===== config.mk =====
export PLATFORM = asap7
export DESIGN_NAME = vehicle_drive_supervisor
export DESIGN_NICKNAME = d
export VERILOG_FILES = /design/src/rtl/vehicle_ctrl_pkg.sv /design/src/rtl/overheat_debounce.sv /design/src/rtl/vehicle_drive_supervisor.sv
export SDC_FILE = /design/constraint.sdc
export NUM_CORES = 1
export LEC_CHECK = 0
export BUFFER_PORTS_ARGS = -buffer_cell BUFx4_ASAP7_75t_R
export CAP_MARGIN = 30
export CORE_MARGIN = 1
export CORE_UTILIZATION = 48
export CORNER = BC
export DETAILED_ROUTE_END_ITERATION = 10
export PLACE_DENSITY = 0.82
export SETUP_SLACK_MARGIN = 30.0
export SYNTH_ARGS = -nofsm -noshare
export SYNTH_HDL_FRONTEND = slang
export SYNTH_SLANG_ARGS = --single-unit

===== constraint.sdc =====
# times in ps, capacitances in fF
create_clock -name clk -period 160 [get_ports clk]
set_input_delay 40 -clock clk [delete_from_list [all_inputs] [get_ports clk]]
set_output_delay 40 -clock clk [all_outputs]
set_load 1 [all_outputs]

===== src/rtl/vehicle_ctrl_pkg.sv =====
// Shared types and helpers for the vehicle drive supervisor.
// - drive_state_t: drive FSM state encoding (also driven on the drive_state debug output).
// - cnt_width():   number of bits needed to count from 0 up to max_count.
package vehicle_ctrl_pkg;

  typedef enum logic [1:0] {
    IDLE    = 2'd0,
    DRIVING = 2'd1,
    RESERVE = 2'd2,
    STOPPED = 2'd3
  } drive_state_t;

  function automatic int cnt_width(input int max_count);
    return (max_count < 1) ? 1 : $clog2(max_count + 1);
  endfunction

  localparam int DEBOUNCE_CYC_DEF = 4;
  localparam int COOLDOWN_CYC_DEF = 8;
  localparam int DEBOUNCE_W_DEF   = cnt_width(DEBOUNCE_CYC_DEF);
  localparam int COOLDOWN_W_DEF   = cnt_width(COOLDOWN_CYC_DEF);

endpackage


===== src/rtl/overheat_debounce.sv =====
// Debounces one raw CPU over-temperature flag.
// Ports:
//   clk, areset_n : clock, asynchronous active-low reset
//   raw           : raw overheat input
//   flag          : registered debounced hot flag
//   set_pulse     : combinational, high in the cycle whose edge will set flag
//                   (lets the parent react on the same edge the flag rises)
module overheat_debounce
  import vehicle_ctrl_pkg::*;
#(
  parameter int DEBOUNCE_CYC = 4
) (
  input  logic clk,
  input  logic areset_n,
  input  logic raw,
  output logic flag,
  output logic set_pulse
);

  localparam int CW = cnt_width(DEBOUNCE_CYC);

  logic [CW-1:0] cnt;
  logic          hit;

  // cnt holds the number of consecutive disagreeing samples already seen;
  // the current disagreeing sample is the DEBOUNCE_CYC-th when cnt == DEBOUNCE_CYC-1.
  assign hit       = (raw != flag) && (cnt == CW'(DEBOUNCE_CYC - 1));
  assign set_pulse = hit && !flag;

  always_ff @(posedge clk or negedge areset_n) begin
    if (!areset_n) begin
      cnt  <= '0;
      flag <= 1'b0;
    end else if (raw == flag) begin
      cnt <= '0;
    end else if (hit) begin
      flag <= ~flag;
      cnt  <= '0;
    end else begin
      cnt <= cnt + 1'b1;
    end
  end

endmodule


===== src/rtl/vehicle_drive_supervisor.sv =====
// Vehicle drive supervisor: thermal shut-off with debounce/cool-down and a
// fuel-aware drive FSM. The two paths are fully independent.
// Ports:
//   clk, areset_n      : clock, asynchronous active-low reset
//   cpu_overheated     : raw per-channel overheat flags [N_CPU]
//   start, arrived     : trip request / destination reached
//   fuel_level         : unsigned fuel gauge, 0 = empty
//   shut_off_computer  : registered computer power-off request
//   overheat_status    : registered debounced hot flags [N_CPU]
//   keep_driving       : registered, state is DRIVING or RESERVE
//   low_fuel_warn      : registered, state is RESERVE
//   drive_state        : registered FSM state (drive_state_t encoding)
// Inputs are sampled on the rising edge; there is no handshake, every input is
// a level that the design evaluates each cycle.
module vehicle_drive_supervisor
  import vehicle_ctrl_pkg::*;
#(
  parameter int N_CPU        = 2,
  parameter int DEBOUNCE_CYC = 4,
  parameter int COOLDOWN_CYC = 8,
  parameter int FUEL_W       = 8,
  parameter int FUEL_RESERVE = 16
) (
  input  logic              clk,
  input  logic              areset_n,
  input  logic [N_CPU-1:0]  cpu_overheated,
  input  logic              start,
  input  logic              arrived,
  input  logic [FUEL_W-1:0] fuel_level,
  output logic              shut_off_computer,
  output logic [N_CPU-1:0]  overheat_status,
  output logic              keep_driving,
  output logic              low_fuel_warn,
  output logic [1:0]        drive_state
);

  localparam int CDW = cnt_width(COOLDOWN_CYC);

  // ---------------- thermal path ----------------
  logic [N_CPU-1:0] set_pulse;
  logic [CDW-1:0]   cd_cnt;

  for (genvar g = 0; g < N_CPU; g++) begin : g_db
    overheat_debounce #(.DEBOUNCE_CYC(DEBOUNCE_CYC)) u_db (
      .clk       (clk),
      .areset_n  (areset_n),
      .raw       (cpu_overheated[g]),
      .flag      (overheat_status[g]),
      .set_pulse (set_pulse[g])
    );
  end

  // A flag rising always wins: it asserts (or re-holds) the request and
  // restarts the cool-down from zero.
  always_ff @(posedge clk or negedge areset_n) begin
    if (!areset_n) begin
      shut_off_computer <= 1'b0;
      cd_cnt            <= '0;
    end else if (|set_pulse) begin
      shut_off_computer <= 1'b1;
      cd_cnt            <= '0;
    end else if (shut_off_computer && (overheat_status == '0)) begin
      if (cd_cnt == CDW'(COOLDOWN_CYC - 1)) begin
        shut_off_computer <= 1'b0;
        cd_cnt            <= '0;
      end else begin
        cd_cnt <= cd_cnt + 1'b1;
      end
    end else begin
      cd_cnt <= '0;
    end
  end

  // ---------------- drive FSM ----------------
  drive_state_t state, next_state;
  logic fuel_empty, fuel_low;

  assign fuel_empty = (fuel_level == '0);
  assign fuel_low   = (fuel_level <= FUEL_W'(FUEL_RESERVE));

  always_comb begin
    next_state = state;
    case (state)
      IDLE: begin
        if (start && !arrived) begin
          if (fuel_empty)    next_state = STOPPED;
          else if (fuel_low) next_state = RESERVE;
          else               next_state = DRIVING;
        end
      end
      DRIVING: begin
        if (arrived)         next_state = IDLE;
        else if (fuel_empty) next_state = STOPPED;
        else if (fuel_low)   next_state = RESERVE;
      end
      RESERVE: begin
        if (arrived)         next_state = IDLE;
        else if (fuel_empty) next_state = STOPPED;
        else if (!fuel_low)  next_state = DRIVING;
      end
      STOPPED: begin
        if (!fuel_low)       next_state = IDLE;
      end
      default:               next_state = IDLE;
    endcase
  end

  // Outputs are registered alongside the state so they always match drive_state.
  always_ff @(posedge clk or negedge areset_n) begin
    if (!areset_n) begin
      state         <= IDLE;
      keep_driving  <= 1'b0;
      low_fuel_warn <= 1'b0;
    end else begin
      state         <= next_state;
      keep_driving  <= (next_state == DRIVING) || (next_state == RESERVE);
      low_fuel_warn <= (next_state == RESERVE);
    end
  end

  assign drive_state = state;

endmodule


==> results.md, run 1 <==
* Gr usage total at 6.139%
* Multi-input gate area at around 5.6 um2
* Most common cell in the netlist: DFFASRHQNx1
* Area fraction in and, or, nand and nor cells after synthesis at 22.38%
* Final worst slack at -6.062 ps
* Slew @ Worst Pin at 33.08 ps
* Net Sw Power at roughly 0.00023 W
* R2r setup slk at -6 ps
* Dpl cells at about 160
* CTS tree: done
* Synth cell types at 25
* CP bufs+invs at 1
* DRT M2 WL at 72 um
* Detail Placement HPWL at 167.4 um
* N_diodes at 0
* HP Class: in2async
* H-tree levels at 1
* Routed via count at 895
* Main synth FF type: DFFASRHQNx1
* Number of global-route vias before repair at approximately 950
* Die Ht at 7.131 um
* GRT busiest layer: M3
* Max_slew headroom at 89.66%
* Register area share after synthesis at 50.98%
* Synthesized area per cell at 0.1561 um2
* Arrival time at the worst endpoint at ~190 ps
* Routability Congestion at 0.4837
* Largest net degree at the start of global routing at 18
* Compound-Gate Fraction of Synth Area at 9.573%
* M4 Usage GRT at 1.737%
* First-pass GRT wire length at 392 um
* Fin. Hold Viols at 0
* Cell chain of the critical path: BUFx3 > XNOR2x1 > NAND3x1 > AND5x2 > AND3x2
* Int Pwr at 0.0004718 W
* Max stage delay cell, worst path: DFFASRHQNx1
* M4 routed WL at approximately 20 um
* Startpoint Class: flip-flop
* Hold_buf cts at 0
* Sinks on Clock Net at 17
* Max Cap Violations at 0
* Cell Count, Final, Fillers Out at approximately 180
* Root Driver: BUFx2
* Core area at 24.67 um2
* GR Layer Usage M3 at 13.77%
* CTS buffer count at 3
* Total grt overflow at 0
* Period Utilization, post-route at 103.8%
* Vias/cell at 5.028
* Starting DRC count in detailed routing at 8
* M2 usage at 10.82%
* Max Root-Sink Buffers at 2
* DRT Pass-1 Iters at 3
* Sw frac at 33.19%
* Worst r2r src: g_db[0].u_db.flag$_DFFE_PN0P_
* Fraction of synthesized cell area in xor and xnor cells at between 10% and 20%
* PD cells at 36750 mW/mm2
* Initial core utilization at around half
* Drt wl/cell at about 1.5 um
* Netlist Area Pre-Place at 12.64 um2
* Layout area overhead at 52.02%
* Final setup violation count at 2
* Cell family contributing the most delay on the critical path: simple AND/OR/NAND/NOR gates
* Setup Skew at around 2.6 ps
* Cell row count at 18
* Peak VDD IR at 22.03 mV
* I/O pins at 21
* Die extent in x at between 7 and 8 um
* Largest family of logic cells by synthesized area: simple AND/OR/NAND/NOR gates
* Synth Warn # at 1
* Status: finished, violations left
* Clk Latency, worst-skew pair at about 33 ps
* Share of cells above drive strength 1 at between 50% and 60%
* Critical Path End Type: flip-flop
* Hold Slack at 7.020 ps
* Area contributors post-synth: DFFASRHQNx1 (51%), INVx1 (5.2%), AND2x2 (4.2%)
* Adder-cell share of the synthesized area at 0%
* Clock power frac at a little under an eighth
* Pre-CTS setup slack at -4.302 ps
* Register area at 6.444 um2
* DRC at 0
* Crit-path max cell delay at 48 ps
* Number of port buffers at 20
* Clock transition at the registers of the reported paths at 22 ps
* Pwr Total at between 0.0007 and 0.0008 W
* Register share of total power at 30.1%
* Synthesized netlist cell count at 81
* Post-synth ARST share at 100.0%
* Commonest cells post-synth: DFFASRHQNx1 (17), INVx1 (15), AND2x2 (6), NOR2x1 (6), OR3x1 (4)
* Count of pins over their slew limit at 0
* Unrepaired setup endpoints after global routing: true
* Setup Crit Path Kind: reg2reg
* R2R depth at 5
* DIE AREA at slightly above 50 um2
* Final Critical Period at 166.1 ps
* Nets at roughly 160
* Combinational share of power at 58.2%
* Fill cells at 112
* Number of nets with antenna violations after routing at 0
* M3 Wirelength at 154 um
* P_leak at 10.50 nW
* Cell type with the highest aggregate area in the netlist: DFFASRHQNx1
* Post-synthesis register bit count at 17
* Routed wire length at 266 um
* Worst R2R End: cd_cnt[3]$_DFF_PN0_
* Critical Path Fanout Max at 4
* Critical path data required time at 179 ps
* Max Clk Rate at around 6000 MHz
* Failing checks: setup timing
* Top cell type's share of synthesized area at 50.98%
## metal layers
metal | up-vias | share of wire, %
M1 | 357 | -
M2 | 468 | 27
M3 | 50 | 58
M4 | 20 | 7.5
M5 | 0 | 6.8
M6 | 0 | 0
M7 | - | 0
## worst reg2reg max path, stage by stage, from the launching register on
cell	delay, ps
DFFASRHQNx1	48
BUFx3	18
XNOR2x1	17
NAND3x1	18
AND5x2	30
AND3x2	22
## registers in the layout, indices dropped and copies added (netlist names)
register / flops
cd_cnt: 4
drive_state: 2
g_db.u_db.cnt: 6
g_db.u_db.flag: 2
keep_driving: 1
low_fuel_warn: 1
shut_off_computer: 1
## power by group through the flow
stage                     registers (W)  clock network, W  logic (W)
final                          0.000213         0.0000823   0.000411
after CTS                      0.000212         0.0000814   0.000370
after global placement         0.000220                 0   0.000280
after floorplan                0.000227                 0   0.000181
after global routing           0.000216         0.0000877   0.000424
after detailed placement       0.000222                 0   0.000285
## stage by stage
stage	util [%]	setup TNS (ps)	area [um2]
detailed placement	68.85	-7.787	16.99
floorplan	-	-9.231	13.34
finish	77.90	-10.22	19.22
global placement	68.85	-4.861	16.99
global route	77.90	-28.19	19.22
CTS	75.06	-5.667	18.52
## placed cells by master (no fill, tap or decap), types with 5 or more instances in the layout
master	instances
DFFASRHQNx1	17
BUFx4f	5
TIEHIx1	17
BUFx3	21
AND2x2	6
BUFx4	13
INVx1	13
## cell families after synthesis
kind of cell    count (synthesis)
flops                          17
other cells                     1
buf+inv                        17
compound gates                  9
xor+xnor                        8
simple gates                   29
## final cells by class
cell class / instances / area share, %
multi-input combinational: 46 / 29.36
timing repair buffer: 43 / 22.53
tie: 17 / 3.870
clock buffer: 4 / 1.517
tap: 36 / 5.463
inverter: 15 / 3.718
sequential: 17 / 33.54
## worst max-delay path by stage
stage	startpoint	end	slack, ps	cells after the start
global placement	cpu_overheated[1]	cd_cnt[2]$_DFF_PN0_	-3	5
CTS	g_db[1].u_db.flag$_DFFE_PN0P_	cd_cnt[2]$_DFF_PN0_	-3	5
floorplan	g_db[0].u_db.flag$_DFFE_PN0P_	cd_cnt[2]$_DFF_PN0_	-5	4
global route	g_db[0].u_db.flag$_DFFE_PN0P_	cd_cnt[3]$_DFF_PN0_	-11	5
detailed placement	cpu_overheated[1]	cd_cnt[2]$_DFF_PN0_	-4	5
finish	g_db[0].u_db.flag$_DFFE_PN0P_	cd_cnt[3]$_DFF_PN0_	-6	5
## repair_timing
| item | CTS | global route |
|---|---|---|
| endpoints found under the setup margin | 15 | 16 |
| gates resized for setup | 15 | 5 |
| pin swaps | 3 | 11 |
| setup buffers | 9 | 6 |
Note: power is estimated with default switching activity, not from simulation.
==> run 2: changes to the inputs <==
GPL_TIMING_DRIVEN = 0   (was default)
PLACE_DENSITY = 0.75   (was 0.82)
==> run 2 against run 1 <==
The flow still finishes with violations (setup timing); die area did not move; routed wire length shrank 20%; first-iteration DRC count rose to 2.6 times the previous value; cell area decreased by 2.2%; clock power grew 46%; flip-flop and latch count is the same; sequential power is 7% higher; register-to-register slack gained 6 ps; sequential share of layout area grew 0.75 points; final cell count shrank 3.9%; clock-buffer cell count is the same; largest cell class unchanged.
==> results.md, run 2 (same netlist as run 1, synthesis figures left out) <==
* DRC at 0
* Combinational share of power at 50.7%
* Crit-path max cell delay at 55 ps
* Gr usage total at 5.823%
* Number of port buffers at 20
* Max_slew headroom at 88.54%
* Arrival time at the worst endpoint at 124 ps
* Sw frac at 31.16%
* Routed via count at 851
* Root Driver: BUFx2
* CTS buffer count at 3
* Largest Register: g_db.u_db.cnt
* Fin. Hold Viols at 0
* Routability Congestion at 0.4967
* Share of cells above drive strength 1 at 46.67%
* N_diodes at 0
* Fill cells at between 100 and 150
* Most frequent cells in the layout: DFFASRHQNx1 (17), TIEHIx1 (17), BUFx3 (14)
* Critical Path Fanout Max at 3
* P_leak at between 10 and 15 nW
* Critical Path End Type: primary output
* Routed wire length at 213 um
* Final worst slack at -4.086 ps
* Nets at 150
* Cell Count, Final, Fillers Out at 171
* Register share of total power at between 30 and 40%
* Drt wl/cell at between 1 and 1.5 um
* Starting DRC count in detailed routing at 21
* HP Class: in2async
* M4 routed WL at 12 um
* Setup Skew at 2.620 ps
* Setup Crit Path Kind: reg2out
* Net Sw Power at 0.0002196 W
* Unrepaired setup endpoints after global routing: true
* Total grt overflow at 0
* Clk Latency, worst-skew pair at 34 ps
* Int Pwr at 0.0004851 W
* Failing checks: setup timing
* Final setup violation count at 3
* Initial core utilization at around half
* Number of global-route vias before repair at 861
* Peak VDD IR at 16.01 mV
* Clock power frac at 17.0%
* Cell chain of the critical path: INVx2 > BUFx3 > BUFx6f
* Largest net degree at the start of global routing at 18
* Max Clk Rate at ~6000 MHz
* Dpl cells at 153
* Critical path data required time at 120 ps
* Biggest regs: g_db.u_db.cnt: 6 flops, cd_cnt: 4 flops
* Core area at 24.67 um2
* Number of nets with antenna violations after routing at 0
* DIE AREA at 50.85 um2
* Top routing layer in use: M5
* Detail Placement HPWL at 151.4 um
* Startpoint Class: flip-flop
* Sinks on Clock Net at 17
* Hold Slack at 6.608 ps
* Final Critical Period at 164.1 ps
* DRT Pass-1 Iters at 3
* Largest register FFs at 6
* Cell row count at 18
* Vias/cell at 4.977
* Layout area overhead at 48.67%
* I/O pins at 21
* Hold_buf cts at 0
* Slew @ Worst Pin at 36.66 ps
* DRT M2 WL at 77 um
* First-pass GRT wire length at ~370 um
* Die extent in x at 7.131 um
* Period Utilization, post-route at 102.6%
* Max stage delay cell, worst path: DFFASRHQNx1
* Die Ht at 7.131 um
* Max Cap Violations at 0
* M3 Wirelength at 106 um
* Count of pins over their slew limit at 0
* Max Root-Sink Buffers at 2
* Clock transition at the registers of the reported paths at 23 ps
* Status: finished, violations left
* PD cells at 37500 mW/mm2
* H-tree levels at 1
* CTS tree: done
## run 2: cell count changes in the layout (fill, tap and decap cells not counted)
cell	delta
AND2x4	+2
NOR2x2	-1
AND2x2	-2
NOR2x1	+1
INVx3	-2
BUFx12	+1
INVx2	+2
BUFx3	-7
BUFx2	-1
## run 2: through the flow
step / area (um2) / total power [W] / setup slack [ps] / TNS, ps / utilization (%)
after detailed placement: 16.43 / 0.0004684 / -15.01 / -45.48 / 66.61
final: 18.79 / 0.0007047 / -4.086 / -6.711 / 76.18
after floorplan: 13.34 / 0.0004081 / -4.880 / -9.231 / -
after global placement: 16.43 / 0.0004649 / -13.51 / -40.17 / 66.61
after global routing: 18.79 / 0.0007288 / -10.01 / -23.55 / 76.18
after CTS: 18.30 / 0.0006700 / -4.399 / -14.93 / 74.17
## run 2: path summary, 6_finish.rpt
check	from	endpoint	slack (ps)	cells past startpoint
worst min-delay path	areset_n	g_db[1].u_db.cnt[2]$_DFF_PN0_	7	1
worst max-delay path	g_db[0].u_db.flag$_DFFE_PN0P_	overheat_status[0]	-4	3
max in group asynchronous	areset_n	g_db[1].u_db.flag$_DFFE_PN0P_	140	1
worst max register to register	g_db[1].u_db.flag$_DFFE_PN0P_	cd_cnt[3]$_DFF_PN0_	-0.4	4
min in group clk	fuel_level[4]	drive_state[0]$_DFF_PN0_	17	2
worst min register to register	cd_cnt[3]$_DFF_PN0_	cd_cnt[3]$_DFF_PN0_	48	2
## run 2: metal layers
metal | track usage [%] | vias to the layer above
M1 | - | 343
M2 | 11.70 | 457
M3 | 11.19 | 38
M4 | 1.489 | 13
M5 | 4.396 | 0
M6 | 0 | 0
M7 | 0 | -
## run 2: layout make-up
type                            instances  area (um2)  share of cell area, %
Clock buffer                            4      0.4520                  2.405
Tap cell                               36       1.050                  5.586
Timing Repair Buffer                   34       3.543                  18.85
Sequential cell                        17       6.444                  34.29
Tie cell                               17      0.7436                  3.957
Multi-Input combinational cell         46       5.701                  30.33
Buffer                                  2      0.1750                 0.9310
Inverter                               15      0.6853                  3.646
## run 2: worst max-delay path, delay by kind of cell (launching register included)
family	cells	cell delay [ps]
buffers and inverters	3	35
DFF	1	55
## run 2: repair_timing
action	in CTS	in global routing
setup buffers	11	3
pin swaps	8	10
hold endpoints to repair	0	0
endpoints found under the setup margin	15	15
resized for setup	15	5
## run 2: power by group through the flow
stage	clock network, W	logic [W]	registers [W]
floorplan	0	0.000181	0.000227
global placement	0	0.000234	0.000231
detailed placement	0	0.000236	0.000233
CTS	0.000120	0.000322	0.000227
global route	0.000127	0.000370	0.000232
finish	0.000120	0.000357	0.000228
==> run 3: changes to the inputs <==
CORE_ASPECT_RATIO = 1.4   (was default)
clock period = 150 ps   (was 160 ps; I/O delays follow)
==> run 3 against run 2 <==
Routed wire length down 5.2%; clock skew is 0.25 ps lower; utilization down 0.81 points; the run still ends with setup timing unresolved; critical endpoint is now cd_cnt[3]$_DFF_PN0_; worst setup slack worse by 7.4 ps; cell area up 1.6%; first-iteration DRC count down 62%; flip-flop and latch count is the same; power increased by 1.9%; clock-buffer cell count did not move; die area up 0.59%; global-route usage down 0.32 points; sequential share of layout area down 0.55 points.
==> results.md, run 3 (same netlist as run 1, synthesis figures left out) <==
* Status: finished, violations left
* Failing checks: setup timing
* First-pass GRT wire length at 360 um
* Register share of total power at approximately a third
* Detail Placement HPWL at 153.9 um
* DRC at 0
* Die extent in x at 6.337 um
* Number of port buffers at 20
* Clock power frac at 11.8%
* Clock transition at the registers of the reported paths at 20 ps
* Final setup violation count at 8
* Unrepaired setup endpoints after global routing: true
* PD cells at between 30000 and 40000 mW/mm2
* Max stage delay cell, worst path: DFFASRHQNx1
* HP Class: in2async
* Routed via count at 846
* Sinks on Clock Net at 17
* Number of global-route vias before repair at 909
* DRT Pass-1 Iters at 2
* Sw frac at between 30% and 40%
* I/O pins at 21
* Final Critical Period at 161.5 ps
* Core area at 25.34 um2
* Max Clk Rate at 6193 MHz
* Share of cells above drive strength 1 at 47.45%
* Slew @ Worst Pin at 36.43 ps
* Setup crit start: g_db[1].u_db.flag$_DFFE_PN0P_
* Cell row count at 22
* Root Driver: BUFx2
* Period Utilization, post-route at 107.6%
* Peak VDD IR at 15.13 mV
* Combinational share of power at 54.2%
* Fin. Hold Viols at 0
* Critical path data required time at approximately 170 ps
* Clk Latency, worst-skew pair at 32 ps
* Crit-path max cell delay at around 55 ps
* Cell chain of the critical path: XNOR2x1 > NAND3x1 > AND5x2 > AND3x2
* DIE AREA at 51.15 um2
* Layout area overhead at 51.09%
* Startpoint Class: flip-flop
* Int Pwr at 0.0004878 W
* Hold Slack at 5.804 ps
* H-tree levels at 1
* Register area at roughly 6.4 um2
* Max Root-Sink Buffers at 2
* Fill cells at 117
* Largest register FFs at 6
* Die Ht at ~8.1 um
* Vias/cell at 4.674
* Critical Path Fanout Max at 4
* Post-place instance area at 16.72 um2
* Critical Path End Type: flip-flop
* Setup Skew at 2.365 ps
* Drt wl/cell at ~1.1 um
* Gr usage total at 5.502%
* Initial core utilization at 49.89%
* Arrival time at the worst endpoint at approximately 180 ps
* Routability Congestion at 0.4719
* Max Cap Violations at 0
* Number of nets with antenna violations after routing at 0
* CTS buffer count at 3
* Largest Register: g_db.u_db.cnt
* Final worst slack at -11.47 ps
* Total grt overflow at 0
* Most frequent cells in the layout: BUFx3 (17), DFFASRHQNx1 (17), TIEHIx1 (17)
* Starting DRC count in detailed routing at 8
* Finished Cell Area at approximately 19 um2
* CTS tree: done
* Biggest regs: g_db.u_db.cnt: 6 flops, cd_cnt: 4 flops
* Worst r2r src: g_db[1].u_db.flag$_DFFE_PN0P_
* Largest net degree at the start of global routing at 18
* Cell family contributing the most delay on the critical path: simple AND/OR/NAND/NOR gates
* Routed wire length at 202 um
* P_leak at 10.36 nW
* Setup Crit Path Kind: reg2reg
* Net Sw Power at around 0.00023 W
* Multi-input gate area at 5.817 um2
* N_diodes at 0
* Nets at between 150 and 200
* Count of pins over their slew limit at 0
* Max_slew headroom at between 80% and 90%
* CP bufs+invs at 0
-- run 3: cell types whose count changed in the layout (fill, tap and decap cells not counted), sizes merged --
cell,delta
BUF,+2
-- run 3: power by group through the flow --
stage,Combinational [W],Sequential [W],Clock (W)
after detailed placement,0.000252,0.000249,0
final,0.000390,0.000244,0.0000849
after global placement,0.000250,0.000248,0
after global routing,0.000403,0.000248,0.0000921
after floorplan,0.000194,0.000243,0
after CTS,0.000352,0.000242,0.0000873
-- run 3: layout make-up --
cell class	instances	area share, %
clock buffer	4	1.527
tie	17	3.893
multi-input combinational	46	30.46
buffer	2	0.9160
timing repair buffer	36	19.16
sequential	17	33.74
tap	44	6.718
inverter	15	3.588
-- run 3: what timing repair did --
item	in CTS	in global routing
pin swaps	13	8
hold endpoints to repair	0	0
hold buffers	0	0
gates resized for setup	14	5
setup endpoints to repair	17	24
setup buffers	13	3
-- run 3: worst paths after layout --
check,to,slack [ps],cells after the start
hold reg to reg,cd_cnt[3]$_DFF_PN0_,47,2
setup reg to reg,cd_cnt[3]$_DFF_PN0_,-11,4
hold / removal,g_db[1].u_db.flag$_DFFE_PN0P_,6,1
setup / recovery,cd_cnt[3]$_DFF_PN0_,-11,4
min in group clk,drive_state[0]$_DFF_PN0_,16,2
max in group asynchronous,cd_cnt[3]$_DFF_PN0_,131,1
-- run 3: metal layers --
metal | global-route usage, % | wire (um) | vias up
M6 | 0 | 0 | 0
M5 | 3.013 | 9 | 0
M3 | 11.16 | 104 | 34
M1 | - | - | 347
M7 | 0 | 0 | -
M2 | 10.32 | 70 | 458
M4 | 2.508 | 17 | 7
-- run 3: through the flow --
step	TNS (ps)	util (%)	power (W)	worst slack, ps	instances
3_5_place_dp	-86.10	66.00	0.0005006	-23.61	161
3_3_place_gp	-81.43	66.00	0.0004977	-22.89	161
2_1_floorplan	-45.82	-	0.0004364	-14.88	97
4_1_cts	-70.01	73.19	0.0006816	-15.42	178
6_report	-58.64	75.37	0.0007182	-11.47	181
5_1_grt	-91.32	75.37	0.0007429	-15.64	181
